**config.mk**
```make
export PLATFORM = asap7
export DESIGN_NAME = control_unit_flat
export DESIGN_NICKNAME = d
export VERILOG_FILES = /design/src/rtl/control_unit_pkg.sv /design/src/rtl/control_unit_if.sv /design/src/rtl/control_unit.sv /design/src/flat_wrapper.sv
export SDC_FILE = /design/constraint.sdc
export NUM_CORES = 1
export LEC_CHECK = 0
export ABC_AREA = 0
export ABC_CLOCK_PERIOD_IN_PS = 470
export BUFFER_PORTS_ARGS = -buffer_cell BUFx4_ASAP7_75t_R
export CAP_MARGIN = 30
export CORE_ASPECT_RATIO = 0.8
export CORE_MARGIN = 1
export CORE_UTILIZATION = 52
export CORNER = WC
export CTS_CLUSTER_DIAMETER = 15
export DETAILED_ROUTE_END_ITERATION = 7
export GPL_ROUTABILITY_DRIVEN = 0
export PLACE_DENSITY = 0.81
export SETUP_SLACK_MARGIN = 10.0
export SYNTH_ARGS = -nofsm -noshare
export SYNTH_HDL_FRONTEND = slang
export SYNTH_SLANG_ARGS = --single-unit
```
**constraint.sdc**
```tcl
# times in ps, capacitances in fF
create_clock -name clock -period 470 [get_ports clock]
set_input_delay 70.5 -clock clock [delete_from_list [all_inputs] [get_ports clock]]
set_output_delay 70.5 -clock clock [all_outputs]
set_load 2 [all_outputs]
```
**src/rtl/control_unit_pkg.sv**
```systemverilog
// Shared definitions for the control unit: FSM state encoding, opcode
// constants, instruction field widths and small decode helpers.
package control_unit_pkg;

  localparam int DATA_W   = 8;
  localparam int ADDR_W   = 8;
  localparam int OPC_W    = 4;
  localparam int REG_W    = 2;
  localparam int ULA_OP_W = 4;

  typedef enum logic [3:0] {
    ST_IDLE      = 4'd0,
    ST_FETCH     = 4'd1,
    ST_DECODE    = 4'd2,
    ST_IMM_REQ   = 4'd3,
    ST_IMM_USE   = 4'd4,
    ST_EXEC_A    = 4'd5,
    ST_EXEC_B    = 4'd6,
    ST_WRITEBACK = 4'd7,
    ST_HALT      = 4'd8
  } state_e;

  localparam logic [OPC_W-1:0] OPC_NOP  = 4'h0;
  localparam logic [OPC_W-1:0] OPC_LDI  = 4'h1;
  localparam logic [OPC_W-1:0] OPC_JMP  = 4'h2;
  localparam logic [OPC_W-1:0] OPC_JZ   = 4'h3;
  localparam logic [OPC_W-1:0] OPC_HALT = 4'h7;

  // Instruction byte layout: opcode[7:4], rd[3:2], rs[1:0].
  function automatic logic [OPC_W-1:0] opcode_of(input logic [DATA_W-1:0] instr);
    return instr[7:4];
  endfunction

  function automatic logic [REG_W-1:0] rd_of(input logic [DATA_W-1:0] instr);
    return instr[3:2];
  endfunction

  function automatic logic [REG_W-1:0] rs_of(input logic [DATA_W-1:0] instr);
    return instr[1:0];
  endfunction

  // Any opcode with the top bit set is an ALU rd,rs operation.
  function automatic logic is_alu(input logic [OPC_W-1:0] opc);
    return opc[3];
  endfunction

endpackage

```
**src/rtl/control_unit_if.sv**
```systemverilog
// Bundle of control-unit handshake, RAM and datapath strobe signals.
// master = the control unit, slave = datapath/RAM side.
interface control_unit_if;
  import control_unit_pkg::*;

  logic                start;
  logic                zero_flag;
  logic [DATA_W-1:0]   ram_data_out;
  logic                ram_enable;
  logic [ADDR_W-1:0]   ram_addr;
  logic                gp_read;
  logic                gp_write;
  logic [REG_W-1:0]    gp_sel;
  logic                grab_ula;
  logic                latch_ula;
  logic [ULA_OP_W-1:0] ula_operation;
  logic                bus_drive;
  logic [DATA_W-1:0]   bus_value;
  logic [ADDR_W-1:0]   pc;
  logic                busy;
  logic                halted;

  modport master (
    input  start, zero_flag, ram_data_out,
    output ram_enable, ram_addr, gp_read, gp_write, gp_sel, grab_ula,
           latch_ula, ula_operation, bus_drive, bus_value, pc, busy, halted
  );

  modport slave (
    output start, zero_flag, ram_data_out,
    input  ram_enable, ram_addr, gp_read, gp_write, gp_sel, grab_ula,
           latch_ula, ula_operation, bus_drive, bus_value, pc, busy, halted
  );

endinterface

```
**src/rtl/control_unit.sv**
```systemverilog
// Multi-cycle instruction sequencer: fetches bytes from RAM, decodes them
// and issues register-file / ULA / bus strobes. Outputs are decoded from
// the registered state so an asynchronous reset clears them at once.
module control_unit
  import control_unit_pkg::*;
(
  input  logic           clock,
  input  logic           reset,
  control_unit_if.master cu
);

  state_e              state_q, state_d;
  logic [ADDR_W-1:0]   pc_q, pc_d;
  logic [DATA_W-1:0]   ir_q, ir_d;
  logic [OPC_W-1:0]    fetched_opc;
  logic [OPC_W-1:0]    ir_opc;

  assign fetched_opc = opcode_of(cu.ram_data_out);
  assign ir_opc      = opcode_of(ir_q);

  // Next-state, program counter and instruction register update.
  // The opcode is decoded straight from RAM data in DECODE, since ir is
  // only loaded at the end of that cycle.
  always_comb begin
    state_d = state_q;
    pc_d    = pc_q;
    ir_d    = ir_q;
    case (state_q)
      ST_IDLE: begin
        if (cu.start) state_d = ST_FETCH;
      end
      ST_FETCH: begin
        state_d = ST_DECODE;
      end
      ST_DECODE: begin
        ir_d = cu.ram_data_out;
        pc_d = pc_q + 8'd1;
        if (is_alu(fetched_opc)) begin
          state_d = ST_EXEC_A;
        end else begin
          case (fetched_opc)
            OPC_LDI, OPC_JMP, OPC_JZ: state_d = ST_IMM_REQ;
            OPC_HALT:                 state_d = ST_HALT;
            OPC_NOP:                  state_d = ST_FETCH;
            default:                  state_d = ST_FETCH;
          endcase
        end
      end
      ST_IMM_REQ: begin
        state_d = ST_IMM_USE;
      end
      ST_IMM_USE: begin
        state_d = ST_FETCH;
        case (ir_opc)
          OPC_JMP: pc_d = cu.ram_data_out;
          OPC_JZ:  pc_d = cu.zero_flag ? cu.ram_data_out : pc_q + 8'd1;
          default: pc_d = pc_q + 8'd1;
        endcase
      end
      ST_EXEC_A:    state_d = ST_EXEC_B;
      ST_EXEC_B:    state_d = ST_WRITEBACK;
      ST_WRITEBACK: state_d = ST_FETCH;
      ST_HALT:      state_d = ST_HALT;
      default:      state_d = ST_IDLE;
    endcase
  end

  // State, pc and ir registers with asynchronous active-low clear.
  always_ff @(posedge clock or negedge reset) begin
    if (!reset) begin
      state_q <= ST_IDLE;
      pc_q    <= '0;
      ir_q    <= '0;
    end else begin
      state_q <= state_d;
      pc_q    <= pc_d;
      ir_q    <= ir_d;
    end
  end

  // Per-state strobe decode; everything not named for a state stays 0.
  always_comb begin
    cu.ram_enable    = 1'b0;
    cu.ram_addr      = pc_q;
    cu.gp_read       = 1'b0;
    cu.gp_write      = 1'b0;
    cu.gp_sel        = '0;
    cu.grab_ula      = 1'b0;
    cu.latch_ula     = 1'b0;
    cu.ula_operation = '0;
    cu.bus_drive     = 1'b0;
    cu.bus_value     = '0;
    cu.pc            = pc_q;
    cu.busy          = (state_q != ST_IDLE) && (state_q != ST_HALT);
    cu.halted        = (state_q == ST_HALT);
    case (state_q)
      ST_FETCH, ST_IMM_REQ: begin
        cu.ram_enable = 1'b1;
      end
      ST_IMM_USE: begin
        if (ir_opc == OPC_LDI) begin
          cu.bus_drive = 1'b1;
          cu.bus_value = cu.ram_data_out;
          cu.gp_write  = 1'b1;
          cu.gp_sel    = rd_of(ir_q);
        end
      end
      ST_EXEC_A: begin
        cu.gp_read       = 1'b1;
        cu.gp_sel        = rd_of(ir_q);
        cu.ula_operation = {1'b0, ir_q[6:4]};
      end
      ST_EXEC_B: begin
        cu.gp_read       = 1'b1;
        cu.gp_sel        = rs_of(ir_q);
        cu.grab_ula      = 1'b1;
        cu.ula_operation = {1'b0, ir_q[6:4]};
      end
      ST_WRITEBACK: begin
        cu.latch_ula     = 1'b1;
        cu.gp_write      = 1'b1;
        cu.gp_sel        = rd_of(ir_q);
        cu.ula_operation = {1'b0, ir_q[6:4]};
      end
      default: ;
    endcase
  end

endmodule
```
**src/flat_wrapper.sv**
```systemverilog
// flat-port wrapper written by rule: the top's interface ports become plain ports
module control_unit_flat import control_unit_pkg::*;
  (clock, reset, cu_start, cu_zero_flag, cu_ram_data_out, cu_ram_enable, cu_ram_addr, cu_gp_read, cu_gp_write, cu_gp_sel, cu_grab_ula, cu_latch_ula, cu_ula_operation, cu_bus_drive, cu_bus_value, cu_pc, cu_busy, cu_halted);
  control_unit_if cu_i ();
  input  logic clock;
  input  logic reset;
  input wire logic [$bits(cu_i.start)-1:0] cu_start;
  input wire logic [$bits(cu_i.zero_flag)-1:0] cu_zero_flag;
  input wire logic [$bits(cu_i.ram_data_out)-1:0] cu_ram_data_out;
  output wire logic [$bits(cu_i.ram_enable)-1:0] cu_ram_enable;
  output wire logic [$bits(cu_i.ram_addr)-1:0] cu_ram_addr;
  output wire logic [$bits(cu_i.gp_read)-1:0] cu_gp_read;
  output wire logic [$bits(cu_i.gp_write)-1:0] cu_gp_write;
  output wire logic [$bits(cu_i.gp_sel)-1:0] cu_gp_sel;
  output wire logic [$bits(cu_i.grab_ula)-1:0] cu_grab_ula;
  output wire logic [$bits(cu_i.latch_ula)-1:0] cu_latch_ula;
  output wire logic [$bits(cu_i.ula_operation)-1:0] cu_ula_operation;
  output wire logic [$bits(cu_i.bus_drive)-1:0] cu_bus_drive;
  output wire logic [$bits(cu_i.bus_value)-1:0] cu_bus_value;
  output wire logic [$bits(cu_i.pc)-1:0] cu_pc;
  output wire logic [$bits(cu_i.busy)-1:0] cu_busy;
  output wire logic [$bits(cu_i.halted)-1:0] cu_halted;
  assign cu_i.start = cu_start;
  assign cu_i.zero_flag = cu_zero_flag;
  assign cu_i.ram_data_out = cu_ram_data_out;
  assign cu_ram_enable = cu_i.ram_enable;
  assign cu_ram_addr = cu_i.ram_addr;
  assign cu_gp_read = cu_i.gp_read;
  assign cu_gp_write = cu_i.gp_write;
  assign cu_gp_sel = cu_i.gp_sel;
  assign cu_grab_ula = cu_i.grab_ula;
  assign cu_latch_ula = cu_i.latch_ula;
  assign cu_ula_operation = cu_i.ula_operation;
  assign cu_bus_drive = cu_i.bus_drive;
  assign cu_bus_value = cu_i.bus_value;
  assign cu_pc = cu_i.pc;
  assign cu_busy = cu_i.busy;
  assign cu_halted = cu_i.halted;
  control_unit u_core (.clock(clock), .reset(reset), .cu(cu_i));
endmodule
```
======== After elaboration in Yosys (flattened, before gate mapping) ========
Cells that the tools add are included.
W data, S select, Z words.
word-level totals
  memories ................................ 0
  register bits ........................... 20
  memory bits (read-only) ................. 0
  bits of input ports ..................... 12
  output and inout bits ................... 38
  bits in writable memories ............... 0
  word-level logic and storage cells ...... 50
  latch bits .............................. 0
operators by class
  equality and inequality tests ........... 17
  reductions and logical operators ........ 10
  multiply operators ...................... 0
  $lt $le $gt $ge ......................... 0
  shift operators ......................... 0
  muxes and demuxes ....................... 19
  add/subtract/negate cells ............... 1
  divide/modulo/power cells ............... 0
  bitwise logic cells ..................... 0
operators by type and width
  cell                   count
  $pmux W4 S8            1
  $pmux W8 S2            2
  $eq A4 B2 Y1 const B   6
  $mux W8                3
  $eq A4 B3 Y1 const B   5
  $eq A4 B1 Y1 const B   3
  $add A8 B1 Y8 const B  1
  $mux W4                2
  $pmux W4 S2            1
  $reduce_or A2 Y1       4
  $mux W1                6
  $pmux W2 S3            1
  $reduce_or A3 Y1       2
  $eq A4 B4 Y1 const B   1
  $logic_not A4 Y1       1
  $ne A4 B4 Y1 const B   1
  $reduce_bool A4 Y1     1
  $mux W3                1
  $mux W2                1
  $ne A2 B2 Y1 const B   1
  $pmux W1 S2            1
  $reduce_bool A2 Y1     1
  $logic_and A1 B1 Y1    1

======== Longest topological paths before layout ========
Gate-level depths: netlist of the first run.
  depth after elaboration ................. 5
  gate-level depth with buffers ........... 8
  depth with buffers taken out ............ 5

======== Worst setup path after synthesis of the first run ========
Ideal clock, no wire load.
  kind .................................... reg-to-output
  start ................................... register u_core.state_q[1]
  end ..................................... output cu_bus_value[0]
  cell stages (with the launch flop) ...... 7
  data required time ...................... 399.5 ps
  buffers on the path ..................... 2
  data arrival time ....................... 361.7 ps
  path slack .............................. 37.8 ps
  cells stage by stage .................... DFFASRHQNx1 BUFx12f AND2x4 AND5x2 AND3x1 BUFx3 AND2x2
on the way
  cells in the longest elaborated chain, start to end .. 2
ends and longest elaborated chain
  item                    line                source
  from (decl)             control_unit.sv:12  state_e state_q, state_d;
  from (signal assigned)  control_unit.sv:75  state_q <= state_d;
  $eq A4 B3 Y1            control_unit.sv:96  case (state_q)
  $mux W8                 control_unit.sv:96
  to (decl)               flat_wrapper.sv:19  output wire logic [$bits(cu_i.bus_value)-1:0] cu_bus_value;
Every way passes these cells.

======== Worst setup path after layout of the first run ========
  start ................................... register u_core.state_q[2]
  end ..................................... output cu_bus_value[7]
Same word-level chain as after synthesis.

==> impl_metrics.toml, run 1 <==
[worst_setup_path]
path_cells = "INVx2 > AND5x2 > AND3x4 > BUFx6f > AND2x2 > BUFx4f"
crit_type = "register to primary output"
end_kind = "primary output"
path_max_fanout = 7
cp_top_family = "simple AND/OR/NAND/NOR gates"
path_depth = 6
rr_worst_depth = 6
crit_buf_inv = 3
slowest_stage = "DFFASRHQNx1"
cp.required_ps = 400
worst_ep_arrival_time_ps = 398
critPathMaxStageDelay_ps = 110
cp-start-kind = "register"

[final_layout]
utilization = 0.731
multi_input_area_sq_um = 10.4
n_antenna_cell = 0
fillers = 208
seqCellArea_sq_um = 7.58
nets = 234
layout-drive-gt1-share = 0.475
stdcell_count = 261
syn_to_final_growth_pct = 34.4

[yosys]
synth_ff_type = "DFFASRHQNx1"
synth-compound-area-share = 0.182
synthTopCellsByArea = "DFFASRHQNx1 (37%), AO21x1 (6.4%), NOR2x1 (5.6%)"
seq_area_frac_synth = 0.370
synth.cell_area_sq_um = 20.5
syn_inst = 155
synth-adder-area-share = 0
netlist.area_leader.share = 0.370
yosysWarnings = 1
ys_types = 37
synth_xor_area_frac = 0.0242
synth_seq_cells = 20
synth_comb_area_leader = "simple AND/OR/NAND/NOR gates"
synth_largest_area_cell = "DFFASRHQNx1"
yosys.area_share.simple = 0.286
post_synth.cell_area_avg_sq_um = 0.132
ys_async_sr_fraction = 1.00

[routing]
wl_microns = 469
ant_nets = 0
detail_route.first_pass.iterations = 2
via_count = 1657
vias_per_cell = 6.35
drt_iter0_markers = 16
wire_per_inst_microns = 1.80
drc = 0

[power_and_ir_drop]
p_leak_nw = 362
combPwrFrac = 0.629
switching_share = 0.404
p_total_uw = 290
p_sw_uw = 117
pwr_density_cell_nw_per_um2 = 10500
ir_drop_v = 0.00333
p_seq_frac = 0.291
power_frac_clock = 0.079
internal-power_uw = 173

[global_route]
grt.overflow.total = 0
grt_pass1_vias = 1543
track_usage = 0.0847
grt_max_degree = 21
grt_pass1_wl_microns = 726

[clock_network]
clk_path_buf_depth = 2
cts_made_buffers = 3
cts_tree = "done"
cts_sinks = 20
insertion_delay_ps = 70
path_clk_slew_ps = 55
clock_tree.htree_level_count = 1
cts_root_buf = "BUFx2"

[sta]
fmax_ghz = 2.13
rsz0062_at_grt = "true"
relSlewSlack = 0.727
hold_violations = 0
setup_viol = 0
skew_ps = 6.35
fin_crit_ps = 468
maxSlewViolCount = 0
worst_pin_slew_ps = 87.3
worst_hold_slack_ps = 21.5
period_share = 0.997

[placed_design]
dp_cells = 253
dp_hpwl_microns = 369
io_buffers = 48

[floorplan]
ios = 50
die_y_microns = 7.61
row_count = 20
die-area_sq_um = 68.6
start_util = 0.544
core-area_sq_um = 37.6
dieWidth_microns = 9.01

[run_status]
status = "finished clean"

[worst_hold_path]
hold_class = "input port to asynchronous set/reset pin"

[flow_run]
cap_viol_max_count = 0
## kinds of logic (layout without fill, tap and decap cells)
| kind of cell | count (synthesis) | in the layout |
|---|---|---|
| and+or+nand+nor | 59 | 59 |
| buffers and inverters | 36 | 83 |
| DFF | 20 | 20 |
| xor gates and xnor gates | 3 | 3 |
| AOI/OAI and AO/OA | 35 | 35 |
| other | 2 | 21 |
## timing repair
| action | 4_1_cts | 5_1_grt |
|---|---|---|
| resized for setup | 20 | 3 |
| hold buffers | 0 | 1 |
| pin swaps | 5 | 1 |
| endpoints found under the hold margin | 0 | 10 |
| setup buffers | 0 | 3 |
| setup endpoints to repair | 16 | 16 |
## through the flow
step | setup TNS [ps] | cell area [sq um] | worst slack, ps
after global routing | -86.8 | 27.5 | -14.1
after detailed placement | 0 | 26.1 | 33.4
final | 0 | 27.5 | 1.59
after global placement | 0 | 26.1 | 40.1
after floorplan | 0 | 21.3 | 37.8
after CTS | 0 | 27.1 | 1.58
## sequential cells by signal, indices dropped and copies added, names as in the netlist
register        flops
u_core.cu.pc        8
u_core.ir_q         8
u_core.state_q      4
## cells in the mapped netlist (3+ instances only)
cell type	count
OR3x1	6
AND2x2	12
INVx1	16
OAI22x1	3
DFFASRHQNx1	20
AOI21x1	3
AO21x1	15
NOR2x1	13
BUFx2	11
AND3x1	10
OA21x2	8
NAND2x1	3
## final timing paths
kind | startpoint | endpoint | slack [ps]
min in group clock | cu_ram_data_out[6] | u_core.ir_q[6] | 37
worst min-delay path | reset | u_core.cu.pc[5] | 22
max in group asynchronous | reset | u_core.ir_q[1] | 416
worst max-delay path | u_core.state_q[2] | cu_bus_value[7] | 2
worst min register to register | u_core.ir_q[7] | u_core.ir_q[7] | 117
worst max register to register | u_core.state_q[1] | u_core.cu.pc[3] | 40
## cell type report
cell class                 count  share of cell area
tie                           21              0.0334
multi-input combinational     97               0.377
inverter                      18              0.0302
tap                           40              0.0424
clock buffer                   4              0.0143
timing repair buffer          61               0.227
sequential                    20               0.276
## routing by layer
metal  global-route usage  up-vias  wire, microns
M7                      0        -              0
M6                      0        0              0
M5                 0.0292        0             23
M4                 0.0355       32             53
M3                  0.170      127            227
M2                  0.182      885            163
M1                      -      613              -
## power by group through the flow
stage          logic, mW  registers, mW  clock network (mW)
2_1_floorplan      0.143         0.0826                   0
3_3_place_gp       0.170         0.0846                   0
3_5_place_dp       0.172         0.0852                   0
4_1_cts            0.177         0.0841              0.0232
5_1_grt            0.189         0.0855              0.0242
6_report           0.183         0.0845              0.0230
## worst reg2reg max path: cells and delay by family, from the launching register on
kind            cells  stage delay, ps
simple gates        2             107
flops               1             103
xor+xnor            2             102
buf+inv             1              62
compound gates      1              30
## layout by cell type, fill, tap and decap left out, types with 4 or more instances in the layout
cell / netlist / routed
BUFx4: 0 / 40
DFFASRHQNx1: 20 / 20
TIEHIx1: 1 / 20
INVx1: 16 / 15
AO21x1: 15 / 15
NOR2x1: 13 / 12
BUFx2: 11 / 12
AND2x2: 12 / 11
AND3x1: 10 / 9
OA21x2: 8 / 8
OR3x1: 6 / 6
BUFx6f: 2 / 6
BUFx4f: 1 / 4
No activity file was read; power rests on OpenSTA's default activity.
==> inputs of run 2 (changes only) <==
--- a/config.mk
+++ b/config.mk
@@ -17,7 +17,6 @@
 export DETAILED_ROUTE_END_ITERATION = 7
 export GPL_ROUTABILITY_DRIVEN = 0
 export PLACE_DENSITY = 0.81
-export SETUP_SLACK_MARGIN = 10.0
 export SYNTH_ARGS = -nofsm -noshare
 export SYNTH_HDL_FRONTEND = slang
 export SYNTH_SLANG_ARGS = --single-unit
==> run 2 against run 1 <==
Effect of this change:
- die area unchanged
- cell count decreased by 1.1%
- worst setup slack improved by 0.50 ps
- utilization decreased by 0.85 points
- sequential share of layout area increased by 0.33 points
- clock skew decreased by 0.63 ps
- design area decreased by 1.2%
- clock power about the same
- register-to-register slack improved by 3 ps
- hold slack improved by 0.74 ps
==> impl_metrics.toml, run 2 (synthesis results as in run 1) <==
[placed_design]
dp_cells = 253
io_buffers = 48
dp_hpwl_microns = 369

[final_layout]
fillers = 214
nets = 231
n_antenna_cell = 0
layout-drive-gt1-share = 0.468
final_common_cell = "BUFx4"
seqCellArea_sq_um = 7.58
mostFrequentLayoutCells = "BUFx4 (40), DFFASRHQNx1 (20), TIEHIx1 (20), INVx1 (15), AO21x1 (15)"
multi_input_area_sq_um = 10.4
syn_to_final_growth_pct = 32.8
stdcell_count = 258

[worst_setup_path]
crit_type = "register to primary output"
rr_worst_depth = 6
reg2reg_slack_ps = 43
path_max_fanout = 7
cp.required_ps = 400
timing.rr.end = "u_core.cu.pc[3]"
startpoint = "u_core.state_q[2]"
path_cells = "INVx2 > AND5x2 > AND3x4 > BUFx6f > AND2x2 > BUFx4f"
worst_ep_arrival_time_ps = 397
crit_end = "cu_bus_value[7]"
reg2reg_from = "u_core.state_q[1]"
slowest_stage = "DFFASRHQNx1"
cp-start-kind = "register"
end_kind = "primary output"
critPathMaxStageDelay_ps = 109

[power_and_ir_drop]
pwr_density_cell_nw_per_um2 = 10500
p_sw_uw = 115
p_total_uw = 284
combPwrFrac = 0.623
power_frac_clock = 0.080
switching_share = 0.405
p_leak_nw = 356
internal-power_uw = 169
ir_drop_v = 0.00328
p_seq_frac = 0.297

[global_route]
grt_max_degree = 21
grt_pass1_wl_microns = 725
track_usage = 0.0844
grt_pass1_vias = 1537
grt.overflow.total = 0

[routing]
vias_per_cell = 6.44
ant_nets = 0
wl_microns = 462
via_count = 1661
drc = 0
wire_per_inst_microns = 1.79
detail_route.first_pass.iterations = 2
drt_iter0_markers = 24

[clock_network]
path_clk_slew_ps = 53
insertion_delay_ps = 69
cts_tree = "done"
cts_setup_buffers = 0
cts_sinks = 20
cts_root_buf = "BUFx2"
cts_made_buffers = 3
clk_path_buf_depth = 2
clock_tree.htree_level_count = 1

[run_status]
status = "finished clean"

[floorplan]
core-area_sq_um = 37.6
row_count = 20
dieWidth_microns = 9.01
die_y_microns = 7.61
start_util = 0.544
ios = 50
die-area_sq_um = 68.6

[sta]
period_share = 0.996
skew_ps = 5.72
setup_viol = 0
worst_pin_slew_ps = 88.9
hold_violations = 0
rsz0062_at_grt = "true"
fmax_ghz = 2.14
maxSlewViolCount = 0
relSlewSlack = 0.722
fin_crit_ps = 468

[flow_run]
cap_viol_max_count = 0

[worst_hold_path]
hold_class = "input port to asynchronous set/reset pin"
==> run 2: area by class of cell <==
cell class,instances,share of cell area
tie,21,0.0338
clock buffer,4,0.0145
tap,40,0.0429
inverter,18,0.0306
multi-input combinational,97,0.381
sequential,20,0.279
timing repair buffer,58,0.218
==> run 2: power groups by stage <==
stage	clock (mW)	combinational [mW]	sequential [mW]
after floorplan	0	0.143	0.0826
after global placement	0	0.170	0.0846
after detailed placement	0	0.172	0.0852
after CTS	0.0232	0.176	0.0841
after global routing	0.0242	0.184	0.0855
final	0.0228	0.177	0.0843
==> run 2: worst max-delay path, delay by kind of cell (launching register included) <==
kind	cells	cell delay [ps]
and+or+nand+nor	3	138
DFF	1	109
buffers and inverters	3	79
==> run 2: what timing repair did <==
| action | in CTS | in global routing |
|---|---|---|
| hold buffers | 0 | 1 |
| endpoints found under the setup margin | 13 | 11 |
| pin swaps | 4 | 1 |
| hold endpoints to repair | 0 | 10 |
| resized for setup | 15 | 7 |
==> run 2: worst min path at each step <==
stage,to,cells past startpoint,start,slack [ps]
4_1_cts,u_core.cu.pc[5],1,reset,0.3
3_3_place_gp,u_core.cu.pc[7],1,reset,89
5_1_grt,u_core.cu.pc[7],2,reset,20
3_5_place_dp,u_core.cu.pc[5],1,reset,90
6_report,u_core.cu.pc[5],2,reset,22
2_1_floorplan,u_core.cu.pc[0],0,reset,42
==> run 2: metal layers <==
layer  vias to the layer above  wire length (microns)  global-route usage
M1                         606                      -                   -
M6                           0                      0                   0
M2                         875                    154               0.181
M4                          36                     59              0.0355
M7                           -                      0                   0
M3                         144                    222               0.169
M5                           0                     25              0.0292
==> run 2: stage by stage <==
step	hold slack, ps	instance area [sq um]	TNS (ps)	setup WS [ps]	utilization
floorplan	42.3	21.3	0	37.8	-
global placement	88.8	26.1	0	40.1	0.694
detailed placement	90.1	26.1	0	33.4	0.694
CTS	0.339	26.9	0	0.321	0.716
global route	20.0	27.2	-88.7	-14.1	0.723
finish	22.3	27.2	0	2.09	0.723
==> inputs of run 3 (changes only) <==
--- a/config.mk
+++ b/config.mk
@@ -7,16 +7,16 @@
 export LEC_CHECK = 0
 export ABC_AREA = 0
 export ABC_CLOCK_PERIOD_IN_PS = 470
-export BUFFER_PORTS_ARGS = -buffer_cell BUFx4_ASAP7_75t_R
 export CAP_MARGIN = 30
 export CORE_ASPECT_RATIO = 0.8
 export CORE_MARGIN = 1
-export CORE_UTILIZATION = 52
+export CORE_UTILIZATION = 62
 export CORNER = WC
 export CTS_CLUSTER_DIAMETER = 15
 export DETAILED_ROUTE_END_ITERATION = 7
+export DONT_BUFFER_PORTS = 1
 export GPL_ROUTABILITY_DRIVEN = 0
-export PLACE_DENSITY = 0.81
+export PLACE_DENSITY = 0.8
 export SYNTH_ARGS = -nofsm -noshare
 export SYNTH_HDL_FRONTEND = slang
 export SYNTH_SLANG_ARGS = --single-unit
==> run 3 against run 2 <==
Effect of this change:
- utilization fell by 0.82 points
- power decreased by 17%
- hold slack got worse by 19 ps
- critical path depth down 1
- maximum frequency is 2.6% higher
- die area decreased by 12%
- flip-flop and latch count is the same
- largest cell class unchanged
- largest power group unchanged
==> impl_metrics.toml, run 3 (synthesis results as in run 1) <==
[final_layout]
layout-drive-gt1-share = 0.328
utilization = 0.715
n_antenna_cell = 0
syn_to_final_growth_pct = 8.12
stdcell_count = 213
design_area_sq_um = 22.1
mostFrequentLayoutCells = "BUFx2 (20), DFFASRHQNx1 (20), TIEHIx1 (20), INVx1 (16), AO21x1 (15)"
nets = 191

[sta]
skew_ps = 5.49
setup_viol = 0
fmax_ghz = 2.19
period_share = 0.970
fin_crit_ps = 456
hold_violations = 0
relSlewSlack = 0.592
rsz0062_at_grt = "false"
fin_setup_tns_ps = 0
worst_pin_slew_ps = 131
maxSlewViolCount = 0

[global_route]
grt_pass1_wl_microns = 625
grt_max_degree = 21
track_usage = 0.0839
grt_pass1_vias = 1322
grt.overflow.total = 0

[clock_network]
cts_root_buf = "BUFx2"
clock_tree.htree_level_count = 1
path_clk_slew_ps = 48
cts_sinks = 20
clk_path_buf_depth = 2
insertion_delay_ps = 67
cts_made_buffers = 3
cts_tree = "done"

[floorplan]
dieWidth_microns = 8.42
die_y_microns = 7.14
ios = 50
die-area_sq_um = 60.1
row_count = 18
start_util = 0.661
core-area_sq_um = 31.0

[worst_setup_path]
reg2reg_slack_ps = 59
path_cells = "AND2x4 > AND5x2 > AND3x4 > BUFx4f > AND2x2"
cp.required_ps = 400
cp-start-kind = "register"
rr_worst_depth = 6
crit_type = "register to primary output"
reg2reg_from = "u_core.state_q[1]"
slowest_stage = "DFFASRHQNx1"
path_max_fanout = 7
timing.rr.end = "u_core.cu.pc[3]"
critPathMaxStageDelay_ps = 100
worst_ep_arrival_time_ps = 385
end_kind = "primary output"

[worst_hold_path]
hold_class = "input port to register"
min_from = "cu_ram_data_out[2]"
holdPathEnd = "u_core.cu.pc[2]"
min_delay_path_depth = 1

[routing]
wire_per_inst_microns = 1.89
vias_per_cell = 6.84
wl_microns = 403
wl_m3_microns = 182
drt_iter0_markers = 22
ant_nets = 0
via_count = 1457
wl_m2_microns = 137
drc = 0
detail_route.first_pass.iterations = 4
wl_m4_microns = 56

[flow_run]
cap_viol_max_count = 0

[placed_design]
dp_hpwl_microns = 314
dp_cells = 201
io_buffers = 0
place_area_sq_um = 21.1

[run_status]
status = "finished clean"

[power_and_ir_drop]
p_total_uw = 235
ir_drop_v = 0.00235
pwr_density_cell_nw_per_um2 = 10600
p_leak_nw = 220
[run 3: timing repair]
action                                 CTS  global route
hold buffers                             4             4
gates resized for setup                  3             1
setup endpoints to repair                9             7
endpoints found under the hold margin   24             5
setup buffers                            1             0
[run 3: worst max path at each step]
stage	depth (start not counted)	end	from
after CTS	5	cu_bus_value[5]	u_core.state_q[1]
after detailed placement	5	cu_bus_value[5]	u_core.state_q[2]
final	5	cu_bus_value[4]	u_core.state_q[1]
after global routing	5	cu_bus_value[4]	u_core.state_q[1]
after global placement	5	cu_bus_value[4]	u_core.state_q[2]
after floorplan	6	cu_bus_value[0]	u_core.state_q[1]
[run 3: routing by layer]
layer / global-route usage / share of wire
M2: 0.185 / 0.34
M3: 0.159 / 0.45
M4: 0.0396 / 0.14
M5: 0.0326 / 0.062
M6: 0 / 0
M7: 0 / 0
[run 3: power breakdown]
group / leakage (nW) / switching, mW / total [mW] / internal (mW)
Clock: 2.83 / 0.0110 / 0.0162 / 0.00518
Combinational: 168 / 0.0759 / 0.136 / 0.0594
Sequential: 48.8 / 0.0182 / 0.0838 / 0.0655
Total: 220 / 0.105 / 0.235 / 0.130
[run 3: final cells by class]
| class | instances | area [sq um] |
|---|---|---|
| Multi-Input combinational cell | 97 | 10.2 |
| Tie cell | 21 | 0.919 |
| Fill cell | 166 | 8.84 |
| Timing Repair Buffer | 18 | 1.36 |
| Clock buffer | 3 | 0.219 |
| Inverter | 18 | 0.816 |
| Sequential cell | 20 | 7.58 |
| Tap cell | 36 | 1.05 |
[run 3: critical path: cells and delay by family, from the launching register on]
| kind | cells | cell delay (ps) |
|---|---|---|
| flops | 1 | 100 |
| buf+inv | 1 | 34 |
| simple gates | 4 | 184 |
[run 3: metrics by stage]
stage	setup slack, ps	hold slack, ps
global route	2.70	0.281
finish	14.0	3.59
global placement	60.5	42.7
CTS	1.46	0.173
floorplan	37.8	42.3
detailed placement	54.2	42.6
